## config.mk

```make
export PLATFORM = ihp-sg13g2
export DESIGN_NAME = serial_add_ctrl
export DESIGN_NICKNAME = d
export VERILOG_FILES = /design/src/rtl/serial_add_ctrl.sv
export SDC_FILE = /design/constraint.sdc
export NUM_CORES = 1
export LEC_CHECK = 0
export BUFFER_PORTS_ARGS = -buffer_cell sg13g2_buf_2
export CORE_AREA = 20 20 83 86
export CTS_BUF_LIST = sg13g2_buf_16
export DETAILED_ROUTE_END_ITERATION = 8
export DIE_AREA = 0 0 103 106
export PLACE_DENSITY = 0.78
export REMOVE_ABC_BUFFERS = 1
export SETUP_SLACK_MARGIN = 0.1
export SLEW_MARGIN = 20
export SYNTH_ARGS = -nofsm -noshare
export SYNTH_HDL_FRONTEND = slang
export SYNTH_SLANG_ARGS = --single-unit
```

## constraint.sdc

```tcl
create_clock -name clk -period 1 [get_ports clk]
set_input_delay 0.3 -clock clk [delete_from_list [all_inputs] [get_ports clk]]
set_output_delay 0.3 -clock clk [all_outputs]
set_load 0.02 [all_outputs]
```

## src/rtl/serial_add_ctrl.sv

```systemverilog
// Bit-serial ripple adder controller: loads A/B/cin, adds one bit per cycle, publishes {cout,sum}.
// Optional signed-overflow output enabled by defining SERIAL_ADD_OVF_EN.
module serial_add_ctrl #(
  parameter  int WIDTH = 4,
  localparam int CW    = $clog2(WIDTH) + 1
) (
  input  logic             clk,
  input  logic             reset,
  input  logic             start,
  input  logic             abort,
  input  logic [WIDTH-1:0] a,
  input  logic [WIDTH-1:0] b,
  input  logic             cin,
  output logic             busy,
  output logic             done,
  output logic [WIDTH:0]   sum,
  output logic [CW-1:0]    bit_cnt
`ifdef SERIAL_ADD_OVF_EN
  ,
  output logic             ovf
`endif
);

  typedef enum logic [1:0] {IDLE, SHIFT, STORE, DONE} state_t;

  state_t             state_q, state_d;
  logic [WIDTH-1:0]   a_q, a_d, b_q, b_d, res_q, res_d;
  logic               carry_q, carry_d, done_q, done_d;
  logic [WIDTH:0]     sum_q, sum_d;
  logic [CW-1:0]      cnt_q, cnt_d;
  logic               s_bit, c_nxt;
`ifdef SERIAL_ADD_OVF_EN
  logic               cmsb_q, cmsb_d, ovf_q, ovf_d;
`endif

  assign s_bit = a_q[0] ^ b_q[0] ^ carry_q;
  assign c_nxt = (a_q[0] & b_q[0]) | (a_q[0] & carry_q) | (b_q[0] & carry_q);

  always_comb begin
    state_d = state_q;
    a_d     = a_q;
    b_d     = b_q;
    res_d   = res_q;
    carry_d = carry_q;
    cnt_d   = cnt_q;
    sum_d   = sum_q;
    done_d  = 1'b0;
`ifdef SERIAL_ADD_OVF_EN
    cmsb_d  = cmsb_q;
    ovf_d   = ovf_q;
`endif
    case (state_q)
      IDLE: begin
        if (start && !abort) begin
          a_d     = a;
          b_d     = b;
          carry_d = cin;
          cnt_d   = '0;
          state_d = SHIFT;
        end
      end
      SHIFT: begin
        if (abort) begin
          cnt_d   = '0;
          state_d = IDLE;
        end else begin
          // Sum bits enter at the MSB and drift down; after WIDTH steps bit i sits at index i.
          res_d   = {s_bit, res_q[WIDTH-1:1]};
          carry_d = c_nxt;
          a_d     = {1'b0, a_q[WIDTH-1:1]};
          b_d     = {1'b0, b_q[WIDTH-1:1]};
          if (cnt_q == CW'(WIDTH - 1)) begin
            cnt_d   = '0;
            state_d = STORE;
`ifdef SERIAL_ADD_OVF_EN
            cmsb_d  = carry_q;
`endif
          end else begin
            cnt_d = cnt_q + CW'(1);
          end
        end
      end
      STORE: begin
        if (abort) begin
          state_d = IDLE;
        end else begin
          sum_d   = {carry_q, res_q};
          done_d  = 1'b1;
          state_d = DONE;
`ifdef SERIAL_ADD_OVF_EN
          ovf_d   = cmsb_q ^ carry_q;
`endif
        end
      end
      DONE:    state_d = IDLE;
      default: state_d = IDLE;
    endcase
  end

  always_ff @(posedge clk or negedge reset) begin
    if (!reset) begin
      state_q <= IDLE;
      a_q     <= '0;
      b_q     <= '0;
      res_q   <= '0;
      carry_q <= 1'b0;
      cnt_q   <= '0;
      sum_q   <= '0;
      done_q  <= 1'b0;
`ifdef SERIAL_ADD_OVF_EN
      cmsb_q  <= 1'b0;
      ovf_q   <= 1'b0;
`endif
    end else begin
      state_q <= state_d;
      a_q     <= a_d;
      b_q     <= b_d;
      res_q   <= res_d;
      carry_q <= carry_d;
      cnt_q   <= cnt_d;
      sum_q   <= sum_d;
      done_q  <= done_d;
`ifdef SERIAL_ADD_OVF_EN
      cmsb_q  <= cmsb_d;
      ovf_q   <= ovf_d;
`endif
    end
  end

  assign busy    = (state_q == SHIFT) || (state_q == STORE);
  assign done    = done_q;
  assign sum     = sum_q;
  assign bit_cnt = cnt_q;
`ifdef SERIAL_ADD_OVF_EN
  assign ovf     = ovf_q;
`endif

endmodule
```

## ihp-sg13g2_excerpts/config.mk

```make
# Excerpt of ihp-sg13g2/config.mk
# The design's config.mk overrides what is set with ?=.
export DONT_USE_CELLS += \
sg13g2_lgcp_1 \
sg13g2_sighold \
sg13g2_slgcp_1 \
sg13g2_dfrbp_2
export IO_PLACER_V ?= Metal2
export IO_PLACER_H ?= Metal3
export MIN_ROUTING_LAYER    ?= Metal2
export MAX_ROUTING_LAYER    ?= Metal5
```

## ihp-sg13g2_excerpts/tech.lef

```lef
# Excerpt of ihp-sg13g2/lef/sg13g2_tech.lef
LAYER Metal1
  TYPE ROUTING ;
  DIRECTION HORIZONTAL ;
  PITCH 0.42 ;
  WIDTH 0.16 ;
END Metal1
LAYER Metal2
  TYPE ROUTING ;
  DIRECTION VERTICAL ;
  PITCH 0.48 ;
  WIDTH 0.20 ;
END Metal2
LAYER Metal3
  TYPE ROUTING ;
  DIRECTION HORIZONTAL ;
  PITCH 0.42 ;
  WIDTH 0.20 ;
END Metal3
LAYER Metal4
  TYPE ROUTING ;
  DIRECTION VERTICAL ;
  PITCH 0.48 ;
  WIDTH 0.20 ;
END Metal4
LAYER Metal5
  TYPE ROUTING ;
  DIRECTION HORIZONTAL ;
  PITCH 0.42 ;
  WIDTH 0.20 ;
END Metal5
# Excerpt of ihp-sg13g2/lef/sg13g2_stdcell.lef
SITE CoreSite
  CLASS CORE ;
  SIZE 0.48 BY 3.78 ;
END CoreSite
```

## ihp-sg13g2_excerpts/setRC.tcl

```tcl
# Excerpt of ihp-sg13g2/setRC.tcl
# kohm/um and pF/um, for estimates until the routed wires are extracted.
set_layer_rc -layer Metal2 -resistance 2.53519E-03 -capacitance 1.69121E-04
set_layer_rc -layer Metal3 -resistance 1.54329E-03 -capacitance 1.82832E-04
set_layer_rc -layer Metal4 -resistance 6.31424E-04 -capacitance 1.66454E-04
set_layer_rc -layer Metal5 -resistance 6.84051E-04 -capacitance 8.57431E-05
set_wire_rc -signal -resistance 2.07259E-03 -capacitance 1.73072E-04
set_wire_rc -clock -resistance 2.48603E-03 -capacitance 1.44812E-04
```

## ihp-sg13g2_excerpts/cells.lib

```liberty
/* Parts of the Liberty data used for synthesis and timing (excerpt, values as in the source).
   Cells: for some kinds of gate, the type with the most total area after synthesis (run 1). It also
   covers part of the worst setup path after layout (run 1). Some of that path's arcs have their
   delay table, with only the index points near the path's slews and loads. Other cells, attributes
   and tables are omitted. */
/* ihp-sg13g2/lib/sg13g2_stdcell_typ_1p20V_25C.lib */
library (sg13g2_stdcell_typ_1p20V_25C) {
  delay_model : table_lookup;
  capacitive_load_unit (1,pf);
  leakage_power_unit : "1pW";
  time_unit : "1ns";
  voltage_unit : "1V";
  input_threshold_pct_fall : 50;
  input_threshold_pct_rise : 50;
  nom_temperature : 25;
  nom_voltage : 1.2;
  output_threshold_pct_fall : 50;
  output_threshold_pct_rise : 50;
  slew_lower_threshold_pct_fall : 20;
  slew_lower_threshold_pct_rise : 20;
  slew_upper_threshold_pct_fall : 80;
  slew_upper_threshold_pct_rise : 80;
  operating_conditions (sg13g2_stdcell_typ_1p20V_25C) {
    process : 1;
    temperature : 25;
    voltage : 1.2;
  }
  lu_table_template (TIMING_DELAY_7x7ds1) {
    variable_1 : input_net_transition;
    variable_2 : total_output_net_capacitance;
  }
  cell (sg13g2_a22oi_1) {
    area : 10.8486;
    cell_leakage_power : 138.865;
    pin (Y) {
      direction : "output";
      function : "!((A1*A2)+(B1*B2))";
    }
    pin (A1) {
      direction : "input";
      capacitance : 0.00310361;
    }
    pin (A2) {
      direction : "input";
      capacitance : 0.00309569;
    }
    pin (B1) {
      direction : "input";
      capacitance : 0.00303787;
    }
    pin (B2) {
      direction : "input";
      capacitance : 0.00301539;
    }
  }
  cell (sg13g2_buf_8) {
    area : 23.5872;
    cell_leakage_power : 692.69;
    pin (X) {
      direction : "output";
      function : "A";
      timing () {
        related_pin : "A";
        timing_sense : positive_unate;
        timing_type : combinational;
        cell_fall (TIMING_DELAY_7x7ds1) {
          index_1 ("0.0186, 0.0966");
          index_2 ("0.001, 0.1872, 0.312");
          values ( \
            "0.0630408, 0.128584, 0.164302", \
            "0.100198, 0.166951, 0.202729" \
          );
        }
      }
    }
    pin (A) {
      direction : "input";
      capacitance : 0.00856578;
    }
  }
  cell (sg13g2_dfrbpq_1) {
    area : 48.9888;
    cell_leakage_power : 510.516;
    pin (Q) {
      direction : "output";
      function : "IQ";
    }
    pin (CLK) {
      direction : "input";
      capacitance : 0.00276968;
    }
    pin (D) {
      direction : "input";
      capacitance : 0.00141962;
    }
    pin (RESET_B) {
      direction : "input";
      capacitance : 0.00508666;
    }
    ff (IQ,IQN) {
      clear : "RESET_B'";
      clocked_on : "CLK";
      next_state : "D";
    }
  }
  cell (sg13g2_dfrbpq_2) {
    area : 50.8032;
    pin (Q) {
      direction : "output";
      function : "IQ";
      timing () {
        related_pin : "CLK";
        timing_sense : non_unate;
        timing_type : rising_edge;
        cell_fall (TIMING_DELAY_7x7ds1) {
          index_1 ("0.0186, 0.0966, 0.174");
          index_2 ("0.001, 0.0468");
          values ( \
            "0.166796, 0.229169", \
            "0.204373, 0.266674", \
            "0.229688, 0.291984" \
          );
        }
      }
    }
    pin (CLK) {
      direction : "input";
      capacitance : 0.00277906;
    }
    pin (D) {
      direction : "input";
      capacitance : 0.00142328;
    }
    pin (RESET_B) {
      direction : "input";
      capacitance : 0.00513072;
    }
    ff (IQ,IQN) {
      clear : "RESET_B'";
      clocked_on : "CLK";
      next_state : "D";
    }
  }
  cell (sg13g2_mux2_1) {
    area : 18.144;
    cell_leakage_power : 246.339;
    pin (X) {
      direction : "output";
      function : "(!S*A0)+(S*A1)";
    }
    pin (A0) {
      direction : "input";
      capacitance : 0.00278055;
    }
    pin (A1) {
      direction : "input";
      capacitance : 0.00288461;
    }
    pin (S) {
      direction : "input";
      capacitance : 0.00505031;
    }
  }
  cell (sg13g2_nand2_2) {
    area : 10.8864;
    pin (Y) {
      direction : "output";
      function : "!(A*B)";
      timing () {
        related_pin : "A";
        timing_sense : negative_unate;
        timing_type : combinational;
        cell_rise (TIMING_DELAY_7x7ds1) {
          index_1 ("0.0186, 0.0966, 0.174");
          index_2 ("0.001, 0.0468, 0.078");
          values ( \
            "0.0204448, 0.0866931, 0.130066", \
            "0.0389719, 0.129352, 0.17423", \
            "0.0479238, 0.162963, 0.213153" \
          );
        }
      }
      timing () {
        related_pin : "B";
        timing_sense : negative_unate;
        timing_type : combinational;
        cell_fall (TIMING_DELAY_7x7ds1) {
          index_1 ("0.0186, 0.0966, 0.174");
          index_2 ("0.001, 0.0468");
          values ( \
            "0.0335398, 0.133185", \
            "0.0573555, 0.170153", \
            "0.0707263, 0.201703" \
          );
        }
      }
    }
    pin (A) {
      direction : "input";
      capacitance : 0.00559162;
    }
    pin (B) {
      direction : "input";
      capacitance : 0.00571313;
    }
  }
}
```

Yosys cells after proc, flatten, opt, wreduce, memory -nomap -nowiden
Index checks and enable logic that the tools add are counted.
{"block": "op_classes", "n_addsub": 1, "eq_ne": 7, "n_mux": 20, "bitwise": 8, "n_reduce_logical": 10}
{"cell": "$mux W4", "n": 4}
{"cell": "$pmux W4 S2", "n": 2}
{"cell": "$mux W3", "n": 3}
{"cell": "$mux W2", "n": 4}
{"cell": "$pmux W2 S4", "n": 1}
{"cell": "$reduce_and A2 Y1", "n": 4}
{"cell": "$pmux W3 S2", "n": 1}
{"cell": "$eq A2 B2 Y1 const B", "n": 2}
{"cell": "$mux W1", "n": 4}
{"cell": "$ne A2 B2 Y1 const B", "n": 2}
{"cell": "$add A3 B1 Y3 const B", "n": 1}
{"cell": "$and A1 B1 Y1", "n": 3}
{"cell": "$eq A3 B2 Y1 const B", "n": 1}
{"cell": "$ne A3 B3 Y1 const B", "n": 1}
{"cell": "$reduce_and A3 Y1", "n": 1}
{"cell": "$eq A2 B1 Y1 const B", "n": 1}
{"cell": "$logic_not A2 Y1", "n": 1}
{"cell": "$or A1 B1 Y1", "n": 2}
{"cell": "$pmux W1 S2", "n": 1}
{"cell": "$reduce_bool A2 Y1", "n": 1}
{"cell": "$xor A1 B1 Y1", "n": 2}
{"cell": "$logic_and A1 B1 Y1", "n": 1}
{"cell": "$logic_not A1 Y1", "n": 1}
{"cell": "$logic_or A1 B1 Y1", "n": 1}
{"cell": "$not A1 Y1", "n": 1}
{"block": "word_totals", "register_bits": 24, "out_inout_bits": 10, "elab_cells": 54}

Logic depth before layout (Yosys ltp)
Gate-level depths: netlist (run 1).
{"block": "logic_depth", "ltp_word": 5, "mapped_depth": 6}

Least setup slack after synthesis (run 1)
OpenSTA, ideal clock, no wires.
{"block": "synth_path", "path_type": "input to register", "start": "input abort", "end": "register b_q[0]", "setup_ns": 0.123, "t_arrival_ns": 0.798, "required_time_ns": 0.877, "path_slack_ns": 0.079, "cell_stages": 5, "path_buffers": 2, "cell_sequence": "buf_8 nor2_2 nor2b_2 buf_8 mux2_2"}
{"block": "synth_between", "elab_chain_cells": 4}
{"element": "start, declared", "line": "10", "rtl": "input logic abort,"}
{"element": "$logic_not A1 Y1", "line": "54", "rtl": "if (start && !abort) begin"}
{"element": "$logic_and A1 B1 Y1", "line": "54"}
{"element": "$ne A2 B2 Y1 (no source line)"}
{"element": "$reduce_and A3 Y1 (no source line) (*)"}
{"element": "end signal, assigned", "line": "104", "rtl": "b_q <= '0;"}
{"element": "end signal, assigned", "line": "117", "rtl": "b_q <= b_d;"}
{"element": "end, declared", "line": "27", "rtl": "logic [WIDTH-1:0] a_q, a_d, b_q, b_d, res_q, res_d;"}
Every way passes the cells marked *; elsewhere a longest branch is shown, timed or not.
A chain may end at the register's enable or synchronous reset.

Worst setup path in the final report (run 1)
{"block": "layout_path", "start": "register state_q[1]", "end": "output busy"}
{"block": "layout_between", "elab_chain_cells": 2}
{"element": "start, declared", "line": "26", "rtl": "state_t state_q, state_d;"}
{"element": "start signal, assigned", "line": "115", "rtl": "state_q <= state_d;"}
{"element": "$eq A2 B1 Y1 or $eq A2 B2 Y1 (tied branches)", "line": "130", "rtl": "assign busy = (state_q == SHIFT) || (state_q == STORE);"}
{"element": "$logic_or A1 B1 Y1 (*)", "line": "130"}
{"element": "end, declared", "line": "14", "rtl": "output logic busy,"}
Marked as above.

Cells and area after synthesis (run 1), for the excerpt's cell types
{"lib_cell": "dfrbpq_1", "n": 24, "area_um2": 1175.7}
{"lib_cell": "mux2_1", "n": 17, "area_um2": 308.4}
{"lib_cell": "buf_8", "n": 2, "area_um2": 47.2}
{"lib_cell": "a22oi_1", "n": 4, "area_um2": 43.4}
{"lib_cell": "nand2_2", "n": 1, "area_um2": 10.9}
{"lib_cell": "types not in the excerpt (17)", "n": 42, "area_um2": 455.4}
{"lib_cell": "all cells", "n": 90, "area_um2": 2041.0}

Cell delays on the worst setup path of the routed design (run 1)
Loads are pin plus wire capacitance. Wire resistance can move a delay away from a plain table lookup.
{"block": "layout_path_start", "path_type": "register to output", "launch_clock_arrival_ns": 0.1329}
{"lib_cell": "dfrbpq_2", "pins": "CLK to Q", "edge_in_out": "rise to fall", "wire_delay_in_ns": 0.0000, "input_slew_ns": 0.0214, "load_cap_pF": 0.0230, "arc_delay_ns": 0.1979}
{"lib_cell": "buf_8", "pins": "A to X", "edge_in_out": "fall to fall", "wire_delay_in_ns": 0.0005, "input_slew_ns": 0.0479, "load_cap_pF": 0.0141, "arc_delay_ns": 0.0816}
{"lib_cell": "nand2_2", "pins": "A to Y", "edge_in_out": "fall to rise", "wire_delay_in_ns": 0.0001, "input_slew_ns": 0.0218, "load_cap_pF": 0.0118, "arc_delay_ns": 0.0370}
{"lib_cell": "nand2_2", "pins": "B to Y", "edge_in_out": "rise to fall", "wire_delay_in_ns": 0.0002, "input_slew_ns": 0.0396, "load_cap_pF": 0.0113, "arc_delay_ns": 0.0630}
{"lib_cell": "buf_8", "pins": "A to X", "edge_in_out": "fall to fall", "wire_delay_in_ns": 0.0001, "input_slew_ns": 0.0483, "load_cap_pF": 0.0229, "arc_delay_ns": 0.0849}
{"block": "layout_capture", "t_arrival_ns": 0.5985, "required_time_ns": 0.7000, "path_slack_ns": 0.1015}

==> flow_summary_export.csv, run 1 <==
group,metric,value,unit
route,dr_total_vias,738,
cells_and_area,nFillCells,168,
sta,slew_violations,0,
power,power_frac_comb,11.6,%
clock_tree,tritoncts,"done",
sta,slew_headroom,93.4,%
sta,min_period,0.899,ns
power,p_int,2.49,mW
sta,drv_fanout,0,
floorplanning,taps,0,
power,p_leak,98.2,nW
floorplanning,die-area,10900,um2
critical_path,crit_required,0.70,ns
power,netSwitchingPower,0.477,mW
sta,rsz0062_at_grt,"true",
yosys,yosys.cell_types.count,22,
route,drtIter0Drc,32,
sta,max_clock_freq,1110,MHz
cells_and_area,layout-area-overhead-vs-synth,26.0,%
min_path,hold_path_class,"reg2reg",
global_routing,grt_pass1_vias,800,
job,maxCapViolCount,0,
floorplanning,die_w,103,um
power,vdd.ir_drop.worst,7840,uV
global_routing,grt_max_degree,9,
clock_tree,insertion_delay,0.13,ns
yosys,ys_seq_elements,24,
cells_and_area,drive_above_1_share,40.5,%
sta,finalCritPeriodShare,89.9,%
critical_path,start_kind,"register",
sta,fin_skew,0.000982,ns
placement,dp_hpwl,2460,um
route,viasPerCell,5.86,
floorplanning,rows,16,
power,clkPwrFrac,33.3,%
yosys,yosys-top-cells-count,"dfrbpq_1 (24), mux2_1 (17), mux2_2 (6)",
clock_tree,htree_levels,2,
yosys,yosys_warnings,1,
floorplanning,initial_core_util,54.1,%
clock_tree,numCtsBuffers,5,
yosys,yosysTopAreaCellShare,57.6,%
clock_tree,holdBufCountCts,0,
critical_path,cp.arrival,0.60,ns
route,drtPass1Iterations,4,
critical_path,startpoint,"state_q[1]",
critical_path,critPathCaptureType,"output port",
critical_path,critPathKind,"reg2out",
power,p_total,2.97,mW
power,p_per_area,1160,nW/um2
yosys,syn_area,2040,um2
global_routing,grt_overflow,0,
global_routing,track_usage,4.50,%
cells_and_area,nets,141,
power,p_seq_share,55.2,%
yosys,synthesis.instances,90,
yosys,yosysMostFrequentCell,"dfrbpq_1",
global_routing,antenna_found_initial,0,
min_path,min_from,"sum[4]",
yosys,yosysTopAreaCell,"dfrbpq_1",
placement,portBuffers,22,
global_routing,grt_pass1_wl,5000,um
sta,worst_pin_slew,0.165,ns
clock_tree,cts.sinks,24,
power,switching_share,16.1,%
outcome,outcome,"completed",
route,ant_nets,0,
placement,routabilityCongestion,0.505,
critical_path,r2r-start,"state_q[1]",
route,wl,3160,um
critical_path,critPathMaxFanout,4,
yosys,synth_ff_type,"dfrbpq_1",
clock_tree,path_clk_slew,0.02,ns
floorplanning,fp.dieH,106,um
floorplanning,ios,23,
sta,final.setup.tns,0,ns
cells_and_area,fin_util,68.1,%
cells_and_area,diodes,0,
clock_tree,clockBufferDepth,2,
clock_tree,clock-root-buffer,"buf_16",
sta,hold_viol,0,
route,wl_per_cell,25.1,um
floorplanning,core-area,3770,um2
yosys,synth_seq_area_share,57.6,%
yosys,synth.avg_cell_area,22.7,um2
route,drc,0,
yosys,synth.area.top_cells,"dfrbpq_1 (58%), mux2_1 (15%), mux2_2 (5.9%), buf_8 (2.3%), a22oi_1 (2.1%)",
sta,setup_viol,0,
cell type report:
cell class | count | area [um2] | area share (%)
clock buffers | 5 | 227 | 8.82
inverters | 5 | 32.7 | 1.27
multi-input cells | 58 | 784 | 30.5
flip-flops and latches | 24 | 1180 | 45.9
repair buffers | 34 | 348 | 13.5
timing repair:
action                                  in CTS  in global routing
endpoints found under the setup margin      12                 16
pin swaps                                    1                  0
resized for setup                            5                  4
setup buffers                                4                  0
registers in the layout (all words and copies together), names as in the netlist:
signal and count:
a_q 4, b_q 4, bit_cnt 3, carry_q 1, done 1, res_q 4
state_q 2, sum 5
cell usage in the layout (no fill, tap or decap), types with 4 or more instances in the layout:
| cell type | Yosys | final |
|---|---|---|
| a21oi_1 | 4 | 4 |
| a22oi_1 | 4 | 4 |
| buf_1 | 0 | 5 |
| buf_16 | 0 | 5 |
| buf_2 | 0 | 25 |
| dfrbpq_1 | 24 | 22 |
| inv_1 | 4 | 4 |
| mux2_1 | 17 | 17 |
| mux2_2 | 6 | 6 |
| nor2_1 | 5 | 5 |
critical path, cell delays in order (launching register included):
cell	delay (ns)
dfrbpq_2	0.20
buf_8	0.08
nand2_2	0.04
nand2_2	0.06
buf_8	0.08
path summary, 6_finish.rpt:
check | endpoint | slack [ns] | depth (start not counted)
worst max-delay path | busy | 0.10 | 4
worst min-delay path | sum[4] | 0.31 | 1
worst max register to register | sum[1] | 0.11 | 5
worst min register to register | sum[4] | 0.31 | 1
max in group asynchronous | b_q[1] | 0.43 | 2
min in group asynchronous | sum[1] | 0.38 | 1
power by group through the flow:
stage                     Clock [mW]  Combinational [mW]  Sequential [mW]
after CTS                       1.00               0.339             1.64
after detailed placement           0               0.330             1.65
after global routing            1.03               0.373             1.66
final                          0.989               0.344             1.64
after floorplan                    0               0.220             1.64
after global placement             0               0.322             1.64
logic make-up (layout without fill, tap and decap cells):
logic type / Yosys count / in the layout / share of synthesized area, %
AO/OA/AOI/OAI: 13 / 13 / 6.57
XOR/XNOR: 2 / 2 / 1.42
buffers and inverters: 8 / 44 / 4.44
flip-flops: 24 / 24 / 57.6
multiplexers: 23 / 23 / 21.0
AND/OR/NAND/NOR: 20 / 20 / 8.98
routing by layer:
| metal | global-route usage (%) | vias to the layer above | wire (um) |
|---|---|---|---|
| Metal1 | - | 406 | - |
| Metal2 | 12.4 | 319 | 1820 |
| Metal3 | 6.48 | 13 | 1260 |
| Metal4 | 0 | 0 | 76 |
| Metal5 | 0 | - | 0 |
per-stage QoR:
stage / instance area (um2) / hold slack (ns) / setup WS [ns] / instances
finish: 2570 / 0.312 / 0.101 / 126
global route: 2570 / 0.321 / 0.0633 / 126
CTS: 2540 / 0.315 / 0.0896 / 126
detailed placement: 2260 / 0.304 / 0.0460 / 117
global placement: 2260 / 0.305 / 0.0592 / 117
floorplan: 1980 / 0.292 / 0.0520 / 87
(Power assumes the default switching activity.)
==> inputs of run 2 (changes only) <==
Settings changed: CORE_AREA 20 20 83 86 to not set, CORE_MARGIN set to 20, CORE_UTILIZATION set to 40, DIE_AREA 0 0 103 106 to not set, PLACE_DENSITY 0.78 to not set.
==> flow_summary_export.csv, run 2 (synthesized netlist as in run 1, its figures left out) <==
group,metric,value,unit
outcome,outcome,"completed",
cells_and_area,seq_area,1180,um2
sta,setup_ws,0.109,ns
cells_and_area,nets,143,
floorplanning,die_w,111,um
floorplanning,taps,0,
placement,dp_hpwl,2350,um
cells_and_area,fin_util,53.3,%
floorplanning,fp.dieH,111,um
power,p_leak,159,nW
cells_and_area,multi_input_area,778,um2
clock_tree,cts.sinks,24,
sta,hold-worst-slack,0.313,ns
floorplanning,ios,23,
cells_and_area,fin_area,2580,um2
power,clkPwrFrac,33.3,%
job,maxCapViolCount,0,
power,p_seq_share,55.2,%
placement,routabilityCongestion,0.500,
min_path,holdPathEnd,"sum[3]",
global_routing,grt_pass1_vias,812,
cells_and_area,final_cell_count_no_fill,128,
global_routing,grt_pass1_wl,4920,um
critical_path,start_kind,"register",
placement,dpl_cell_area,2270,um2
global_routing,antenna_found_initial,0,
clock_tree,clockBufferDepth,2,
critical_path,critPathKind,"reg2out",
route,ant_nets,0,
min_path,hold_path_class,"reg2reg",
sta,finalCritPeriodShare,89.1,%
route,drc,0,
global_routing,grt_max_degree,9,
clock_tree,holdBufCountCts,0,
critical_path,critPathCaptureType,"output port",
critical_path,r2r_slack,0.12,ns
cells_and_area,drive_above_1_share,40.6,%
sta,slew_violations,0,
sta,hold_viol,0,
clock_tree,path_clk_slew,0.02,ns
clock_tree,tritoncts,"done",
power,switching_share,16.1,%
clock_tree,insertion_delay,0.13,ns
floorplanning,die-area,12400,um2
sta,worst_pin_slew,0.192,ns
power,vdd.ir_drop.worst,3380,uV
route,drtPass1Iterations,4,
floorplanning,core-area,4830,um2
cells_and_area,nFillCells,279,
placement,dp_cells,117,
route,wl,3100,um
power,p_total,2.98,mW
min_path,min_from,"sum[3]",
route,drtIter0Drc,16,
critical_path,critPathMaxFanout,4,
global_routing,track_usage,3.73,%
critical_path,reg2reg_to,"a_q[2]",
power,netSwitchingPower,0.478,mW
sta,setup_viol,0,
critical_path,crit_required,0.70,ns
floorplanning,initial_core_util,42.2,%
clock_tree,numCtsBuffers,5,
power,p_int,2.50,mW
cells_and_area,layout-area-overhead-vs-synth,26.3,%
clock_tree,clock-root-buffer,"buf_16",
floorplanning,rows,18,
route,dr_total_vias,758,
critical_path,rr_worst_depth,5,
power,p_per_area,1150,nW/um2
sta,min_period,0.891,ns
cells_and_area,diodes,0,
sta,slew_headroom,92.3,%
critical_path,cp.arrival,0.59,ns
sta,rsz0062_at_grt,"true",
cells_and_area,final_common_cell,"buf_2",
min_path,holdPathStages,1,
power,power_frac_comb,11.5,%
route,viasPerCell,5.92,
sta,fin_skew,0.000509,ns
route,wl_per_cell,24.2,um
global_routing,grt_overflow,0,
sta,max_clock_freq,1120,MHz
cells_and_area,largest_reg_flops,5,
placement,post-place-ws,0.0459,ns
cells_and_area,final_cell_mix,"buf_2 (28), dfrbpq_1 (22), mux2_1 (17)",
sta,drv_fanout,0,
critical_path,r2r-start,"state_q[1]",
sta,final.setup.tns,0,ns
placement,portBuffers,22,
clock_tree,htree_levels,2,
## run 2: metal layers
metal   global-route usage [%]  wire length [um]
Metal2                    8.81              1600
Metal3                    6.40              1480
Metal4                       0                22
Metal5                       0                 0
## run 2: worst max-delay path by stage
stage / from / end / slack, ns / cells after the start
global placement: state_q[1] / a_q[1] / 0.06 / 4
finish: state_q[1] / busy / 0.11 / 4
floorplan: state_q[1] / res_q[3] / 0.05 / 3
detailed placement: abort / sum[1] / 0.05 / 4
CTS: state_q[1] / busy / 0.09 / 4
global route: state_q[1] / sum[3] / 0.07 / 5
## run 2: power groups by stage
stage | registers, mW | clock network (mW) | logic, mW
after floorplan | 1.64 | 0 | 0.220
after global placement | 1.65 | 0 | 0.327
after detailed placement | 1.65 | 0 | 0.329
after CTS | 1.65 | 1.00 | 0.337
after global routing | 1.67 | 1.04 | 0.371
final | 1.64 | 0.992 | 0.343
## run 2: repair_timing
item	4_1_cts	5_1_grt
setup endpoints to repair	12	14
gates resized for setup	5	5
setup buffers	4	2
pin swaps	0	1
## run 2: area by class of cell
cell class	count	area share, %
sequential	24	45.7
timing repair buffer	36	14.0
multi-input combinational	58	30.2
inverter	5	1.27
clock buffer	5	8.80
## run 2: worst max-delay path: stages (launching register included)
cell and delay, ns:
dfrbpq_2 0.19, buf_2 0.09, nand2_2 0.05, nand2_2 0.05
buf_8 0.08
